$ cat config.mk
export PLATFORM = asap7
export DESIGN_NAME = mult_sequencer
export DESIGN_NICKNAME = d
export VERILOG_FILES = /design/src/rtl/mult_sequencer.sv
export SDC_FILE = /design/constraint.sdc
export NUM_CORES = 1
export LEC_CHECK = 0
export BUFFER_PORTS_ARGS = -buffer_cell BUFx4_ASAP7_75t_R
export CORE_AREA = 2 2 6.1 6.3
export CORNER = WC
export CTS_CLUSTER_DIAMETER = 8
export DETAILED_ROUTE_END_ITERATION = 8
export DIE_AREA = 0 0 8.1 8.3
export GPL_TIMING_DRIVEN = 1
export PLACE_DENSITY = 0.72
export RECOVER_POWER = 100
export SLEW_MARGIN = 10
export SYNTH_ARGS = -nofsm -noshare
export SYNTH_HDL_FRONTEND = slang
export SYNTH_SLANG_ARGS = --single-unit
export TNS_END_PERCENT = 100
$ cat constraint.sdc
# times in ps, capacitances in fF
create_clock -name clk_i -period 325 [get_ports clk_i]
set_input_delay 65 -clock clk_i [delete_from_list [all_inputs] [get_ports clk_i]]
set_output_delay 65 -clock clk_i [all_outputs]
set_load 0.5 [all_outputs]
$ cat src/rtl/mult_sequencer.sv
// Control sequencer for a shift-add multiplier: issues Load, Add and Shift strobes for WIDTH
// iterations and provides a Start/Busy/Done handshake for pipeline stall logic.
module mult_sequencer #(
  parameter int unsigned WIDTH = 8,
  localparam int unsigned CNT_W = $clog2(WIDTH)
) (
  input  logic             clk_i,
  input  logic             rst_ni,
  input  logic             start_i,
  input  logic             q0_i,
  output logic             load_o,
  output logic             add_en_o,
  output logic             shift_en_o,
  output logic             busy_o,
  output logic             done_o,
  output logic             k_o,
  output logic [CNT_W-1:0] iter_o
);

  typedef enum logic [2:0] {
    StIdle,
    StLoad,
    StTest,
    StAdd,
    StShift,
    StDone
  } state_e;

  localparam logic [CNT_W-1:0] IterLast = CNT_W'(WIDTH - 1);

  state_e           state_q, state_d;
  logic [CNT_W-1:0] iter_q, iter_d;
  logic             load_q, add_en_q, shift_en_q, busy_q, done_q;
  logic             k;

  assign k = (iter_q == IterLast);

  always_comb begin
    state_d = state_q;
    iter_d  = iter_q;
    case (state_q)
      StIdle: begin
        if (start_i) state_d = StLoad;
      end
      StLoad: begin
        iter_d  = '0;
        state_d = StTest;
      end
      StTest: begin
        state_d = q0_i ? StAdd : StShift;
      end
      StAdd: begin
        state_d = StShift;
      end
      StShift: begin
        if (k) begin
          state_d = StDone;
        end else begin
          iter_d  = iter_q + CNT_W'(1);
          state_d = StTest;
        end
      end
      StDone: begin
        // Clearing here keeps K low whenever the sequencer is idle.
        iter_d  = '0;
        state_d = StIdle;
      end
      default: begin
        iter_d  = '0;
        state_d = StIdle;
      end
    endcase
  end

  // Strobes are registered from the next state so each is a clean Moore output of the flops.
  always_ff @(posedge clk_i or negedge rst_ni) begin
    if (!rst_ni) begin
      state_q    <= StIdle;
      iter_q     <= '0;
      load_q     <= 1'b0;
      add_en_q   <= 1'b0;
      shift_en_q <= 1'b0;
      busy_q     <= 1'b0;
      done_q     <= 1'b0;
    end else begin
      state_q    <= state_d;
      iter_q     <= iter_d;
      load_q     <= (state_d == StLoad);
      add_en_q   <= (state_d == StAdd);
      shift_en_q <= (state_d == StShift);
      busy_q     <= (state_d != StIdle);
      done_q     <= (state_d == StDone);
    end
  end

  assign load_o     = load_q;
  assign add_en_o   = add_en_q;
  assign shift_en_o = shift_en_q;
  assign busy_o     = busy_q;
  assign done_o     = done_q;
  assign k_o        = k;
  assign iter_o     = iter_q;

endmodule

==> results.json, run 1 <==
{
  "dp_hpwl_um": 116.8,
  "critical_path.max_stage_delay_ps": 102,
  "fp.dieH_um": 8.300,
  "synthSimpleGateAreaFrac_pct": 22.89,
  "syn_avg_cell_area_um2": 0.1388,
  "floorplan.initialDensity_pct": 48.02,
  "wl_per_cell_um": 1.252,
  "final_cell_area_um2": 10.79,
  "avgViaCountPerCell": 5.165,
  "fin_crit_sh_pct": 100.8,
  "synth-compound-area-share_pct": 10.32,
  "max_slew_margin_pct": 75.54,
  "synth_top_area_share_pct": 53.66,
  "grt_pass1_wl_um": 230,
  "path_cells": "OR3x1 > INVx3 > BUFx6f",
  "setup_violations": 2,
  "yosysMostFrequentCell": "INVx1",
  "dieWidth_um": 8.100,
  "synth_comb_area_leader": "simple AND/OR/NAND/NOR gates",
  "cp_data_arrival_time_ps": 263,
  "clockBufferDepth": 2,
  "outcome": "complete, but fails checks",
  "core-area_um2": 16.18,
  "rsz0062_at_grt": "true",
  "std_cell_rows": 15,
  "path_class": "flip-flop to output port",
  "ant_nets": 0,
  "cts-root-buf": "BUFx2",
  "m3_usage_pct": 5.292,
  "synth_xor_area_share_pct": 0,
  "m4_usage_pct": 1.200,
  "drt_pass1_iterations": 2,
  "place_area_um2": 10.29,
  "place_congestion": 0.5710,
  "grt_usage_pct": 2.710,
  "ir_drop_v": 0.002896,
  "synth_largest_area_cell": "DFFASRHQNx1",
  "power_w": 0.0001343,
  "grt_max_degree": 12,
  "cts_tree": "done",
  "grt_pass1_vias": 534,
  "numClockSinks": 11,
  "syn_area_um2": 7.771,
  "synthArstFlopShare_pct": 100.0,
  "hold_viol_final": 0,
  "clk_pin_slew_ps": 32,
  "yosysWarnings": 1,
  "hp-class": "primary input to async pin",
  "end_kind": "output port",
  "portBuffers": 12,
  "drv_cap": 0,
  "leakage_nw": 115.3,
  "cts_buffers": 3,
  "syn2layout_area_growth_pct": 38.84,
  "synth_cells": 56,
  "clk_latency_ps": 58,
  "tns_ps": -4.736,
  "layout-drive-gt1-share_pct": 40.00,
  "vias": 594,
  "h-tree-depth": 1,
  "min_period_ps": 327.7,
  "final_util_pct": 66.67,
  "max_freq_mhz": 3052,
  "synth_ff_type": "DFFASRHQNx1",
  "synth_area_leaders": "DFFASRHQNx1 (54%), INVx1 (6.8%), AO21x1 (4.5%)",
  "worst_path_max_delay_cell": "DFFASRHQNx1",
  "synthAdderAreaFrac_pct": 0,
  "violations": "negative setup slack",
  "stdcell_count": 115,
  "wirelength_um": 144,
  "fin_skew_ps": 3.849,
  "layout_setup_ws_ps": -2.676,
  "overflow": 0,
  "worst_pin_slew_ps": 78.27,
  "io_pins": 13,
  "dp_cells": 109,
  "synthTopCellsByCount": "INVx1 (12), DFFASRHQNx1 (11), AO21x1 (4), OR3x1 (4)",
  "drcViolationCount": 0,
  "worstPathMaxFanout": 3,
  "n_antenna_cell": 0,
  "ys_types": 21,
  "grt_use_m2_pct": 4.921,
  "p_per_area_nw_per_um2": 12450,
  "critPathLaunchType": "flip-flop",
  "ys_seq_elements": 11,
  "dieArea_um2": 67.23,
  "top_usage_layer": "M3",
  "fin_nets": 90,
  "critical_path_required_ps": 260,
  "yosysSeqAreaShare_pct": 53.66,
  "drtIter0Drc": 12,
  "slew_violations": 0,
  "cts_hold_buf": 0
}
per-stage QoR:
stage          hold WS (ps)  worst slack (ps)
2_1_floorplan         36.75             28.87
3_3_place_gp          72.56             42.47
3_5_place_dp          72.32             40.22
4_1_cts               6.978            -2.243
5_1_grt               2.869            -10.44
6_report              4.019            -2.676
power breakdown:
part	internal [W]	switching [W]	total, W	leakage (nW)
Clock	0.00000969	0.0000101	0.0000198	3.77
Sequential	0.0000417	0.00000689	0.0000486	23.2
Combinational	0.0000375	0.0000282	0.0000659	88.4
Total	0.0000889	0.0000453	0.000134	115
kinds of logic (layout without fill, tap and decap cells):
| kind of cell | after synthesis | count (layout) |
|---|---|---|
| AO/OA/AOI/OAI | 8 | 8 |
| buffers and inverters | 17 | 36 |
| flip-flops | 11 | 11 |
| other | 1 | 11 |
| AND/OR/NAND/NOR | 19 | 19 |
metal layers:
| layer | vias up | wire (um) |
|---|---|---|
| M7 | - | 0 |
| M6 | 0 | 0 |
| M5 | 0 | 9 |
| M4 | 8 | 16 |
| M3 | 45 | 67 |
| M2 | 316 | 50 |
| M1 | 225 | - |
critical path, delay by kind of cell, from the launching register on:
kind,cells,cell delay [ps]
and+or+nand+nor,1,62
DFF,1,102
buffers and inverters,2,40
worst paths after layout:
check,startpoint,to,slack [ps],cells past startpoint
setup / recovery,iter_o[0],k_o,-3,3
setup reg to reg,iter_o[0],state_q[0],26,4
min in group clk_i,start_i,load_o,41,2
max in group asynchronous,rst_ni,state_q[1],297,1
hold reg to reg,state_q[0],add_en_o,120,1
hold / removal,rst_ni,iter_o[2],4,1
area by class of cell:
| type | instances | area [um^2] |
|---|---|---|
| Fill cell | 109 | 5.395 |
| Sequential cell | 11 | 4.170 |
| Multi-Input combinational cell | 27 | 2.581 |
| Timing Repair Buffer | 19 | 1.779 |
| Tap cell | 30 | 0.8748 |
| Inverter | 13 | 0.6124 |
| Tie cell | 11 | 0.4811 |
| Clock buffer | 4 | 0.2916 |
state kept, by name, summed over array words and instances (netlist names):
| register | cells |
|---|---|
| add_en_o | 1 |
| done_o | 1 |
| load_o | 1 |
| state_q | 3 |
| shift_en_o | 1 |
| busy_o | 1 |
| iter_o | 3 |
timing repair:
item	CTS	global route
pin swaps	1	1
setup endpoints to repair	3	3
gates resized for setup	3	2
setup buffers	2	0
endpoints found under the hold margin	0	0
cell usage in the layout (no fill, tap or decap), types with 2 or more instances in the layout:
cell         instances
OR3x1                4
AND4x2               2
BUFx3                2
TIEHIx1             11
INVx1               11
NAND2x1              3
BUFx4               10
DFFASRHQNx1         11
AND2x2               2
AND3x1               3
AO21x1               4
BUFx2               10
OA211x2              2
Note: power is estimated with default switching activity, not from simulation.
==> run 2: changes to the inputs <==
CTS_BUF_LIST = BUFx2_ASAP7_75t_R   (was unset)
RECOVER_POWER = unset   (was 100)
==> run 2 against run 1 <==
Net effect:
- the flow still finishes with violations (negative setup slack)
- cell area is 0.27% higher
- wire length stayed put
- fmax stayed put
- first-iteration DRC count stayed put
- combinational power hardly changed
- largest cell class unchanged
- clock power hardly changed
- core utilization is 0.18 points higher
- critical path depth stayed put
- critical path type unchanged
- final cell count stayed put
- clock skew stayed put
- sequential cell count stayed put
- sequential share of layout area is 0.10 points lower
==> results.json, run 2 (synthesized netlist as in run 1, its figures left out) <==
{
  "outcome": "complete, but fails checks",
  "violations": "negative setup slack",
  "max_freq_mhz": 3052,
  "clk_pin_slew_ps": 32,
  "cp_top_family": "flip-flops",
  "critPathLaunchType": "flip-flop",
  "clk_latency_ps": 58,
  "dp_hpwl_um": 116.8,
  "cts_buffers": 3,
  "grt_pass1_wl_um": 230,
  "wl_per_cell_um": 1.252,
  "clockBufferDepth": 2,
  "fp.dieH_um": 8.300,
  "p_switching_w": 0.00004526,
  "r2r-start": "iter_o[0]",
  "cts-root-buf": "BUFx2",
  "fin_nets": 90,
  "layout_setup_ws_ps": -2.676,
  "end_kind": "output port",
  "place_congestion": 0.5710,
  "drcViolationCount": 0,
  "hold_viol_final": 0,
  "leakage_nw": 116.0,
  "core-area_um2": 16.18,
  "avgViaCountPerCell": 5.165,
  "dieWidth_um": 8.100,
  "path_class": "flip-flop to output port",
  "p_comb_share_pct": 49.1,
  "seq_power_share_pct": 36.2,
  "std_cell_rows": 15,
  "p_int_w": 0.00008901,
  "portBuffers": 12,
  "worstSetupStartpoint": "iter_o[0]",
  "drv_cap": 0,
  "ir_drop_v": 0.002897,
  "wirelength_um": 144,
  "overflow": 0,
  "hold_slack_ps": 5.595,
  "power_w": 0.0001344,
  "stdcell_count": 115,
  "dieArea_um2": 67.23,
  "fin_skew_ps": 3.849,
  "max_slew_margin_pct": 75.54,
  "n_antenna_cell": 0,
  "syn2layout_area_growth_pct": 39.22,
  "min_period_ps": 327.7,
  "p_per_area_nw_per_um2": 12420,
  "grt_usage_pct": 2.710,
  "dp_cells": 109,
  "numClockSinks": 11,
  "worstPathMaxFanout": 3,
  "regToRegEndpoint": "state_q[0]",
  "grt_max_degree": 12,
  "io_pins": 13,
  "path_cells": "OR3x1 > INVx3 > BUFx6f",
  "swShare_pct": 33.68,
  "cts_tree": "done",
  "critical_path.max_stage_delay_ps": 102,
  "slew_violations": 0,
  "hp-class": "primary input to async pin",
  "ant_nets": 0,
  "reg2reg_setup_slack_ps": 26,
  "worst_path_max_delay_cell": "DFFASRHQNx1",
  "setup_violations": 2,
  "cp_data_arrival_time_ps": 263,
  "vias": 594,
  "floorplan.initialDensity_pct": 48.02,
  "rsz0062_at_grt": "true",
  "grt_pass1_vias": 534,
  "drtIter0Drc": 12,
  "fin_crit_sh_pct": 100.8,
  "rr_worst_depth": 4,
  "h-tree-depth": 1,
  "worst_pin_slew_ps": 78.27,
  "layout_common_cells": "INVx1 (11), DFFASRHQNx1 (11), TIEHIx1 (11), BUFx4 (11), BUFx2 (9)",
  "clkPwrFrac_pct": 14.7,
  "cp_num_buf_inv": 2,
  "layout-drive-gt1-share_pct": 40.00,
  "critical_path_required_ps": 260,
  "drt_pass1_iterations": 2
}
run 2: cell types whose count changed in the layout (fill, tap and decap cells not counted):
cell	before	now
BUFx2	10	9
BUFx4	10	11
run 2: timing repair:
action,4_1_cts,5_1_grt
cloned,0,0
hold buffers,0,0
setup endpoints to repair,3,3
gates resized for setup,3,2
pin swaps,1,1
setup buffers,2,0
run 2: final cells by class:
class	count	area (um^2)
clock buffer	4	0.2916
fill	108	5.365
inverter	13	0.6124
multi-input combinational	27	2.581
sequential	11	4.170
tap	30	0.8748
tie	11	0.4811
timing repair buffer	19	1.808
run 2: power by group through the flow:
stage	logic (W)	registers [W]	clock network, W
floorplan	0.0000443	0.0000506	0
global placement	0.0000619	0.0000498	0
detailed placement	0.0000620	0.0000502	0
CTS	0.0000657	0.0000485	0.0000196
global route	0.0000688	0.0000494	0.0000212
finish	0.0000660	0.0000486	0.0000198
run 2: how the worst max path moves through the flow:
stage                       endpoint  slack [ps]  cells past startpoint
after CTS                        k_o          -2                      3
after floorplan           state_q[0]          29                      4
after global placement    state_q[0]          42                      3
final                            k_o          -3                      3
after global routing             k_o         -10                      3
after detailed placement  state_q[0]          40                      3
run 2: through the flow:
stage / util, % / setup slack, ps / setup TNS [ps] / cell area [um^2]
2_1_floorplan: - / 28.87 / 0 / 8.209
3_3_place_gp: 63.60 / 42.47 / 0 / 10.29
3_5_place_dp: 63.60 / 40.22 / 0 / 10.29
4_1_cts: 66.67 / -2.243 / -2.989 / 10.79
5_1_grt: 66.85 / -10.44 / -19.16 / 10.82
6_report: 66.85 / -2.676 / -4.736 / 10.82
run 2: per-layer routing:
| metal | up-vias | GRT usage, % | wire, um |
|---|---|---|---|
| M1 | 225 | - | - |
| M2 | 316 | 4.921 | 50 |
| M3 | 45 | 5.292 | 67 |
| M4 | 8 | 1.200 | 16 |
| M5 | 0 | 1.929 | 9 |
| M6 | 0 | 0 | 0 |
| M7 | - | 0 | 0 |
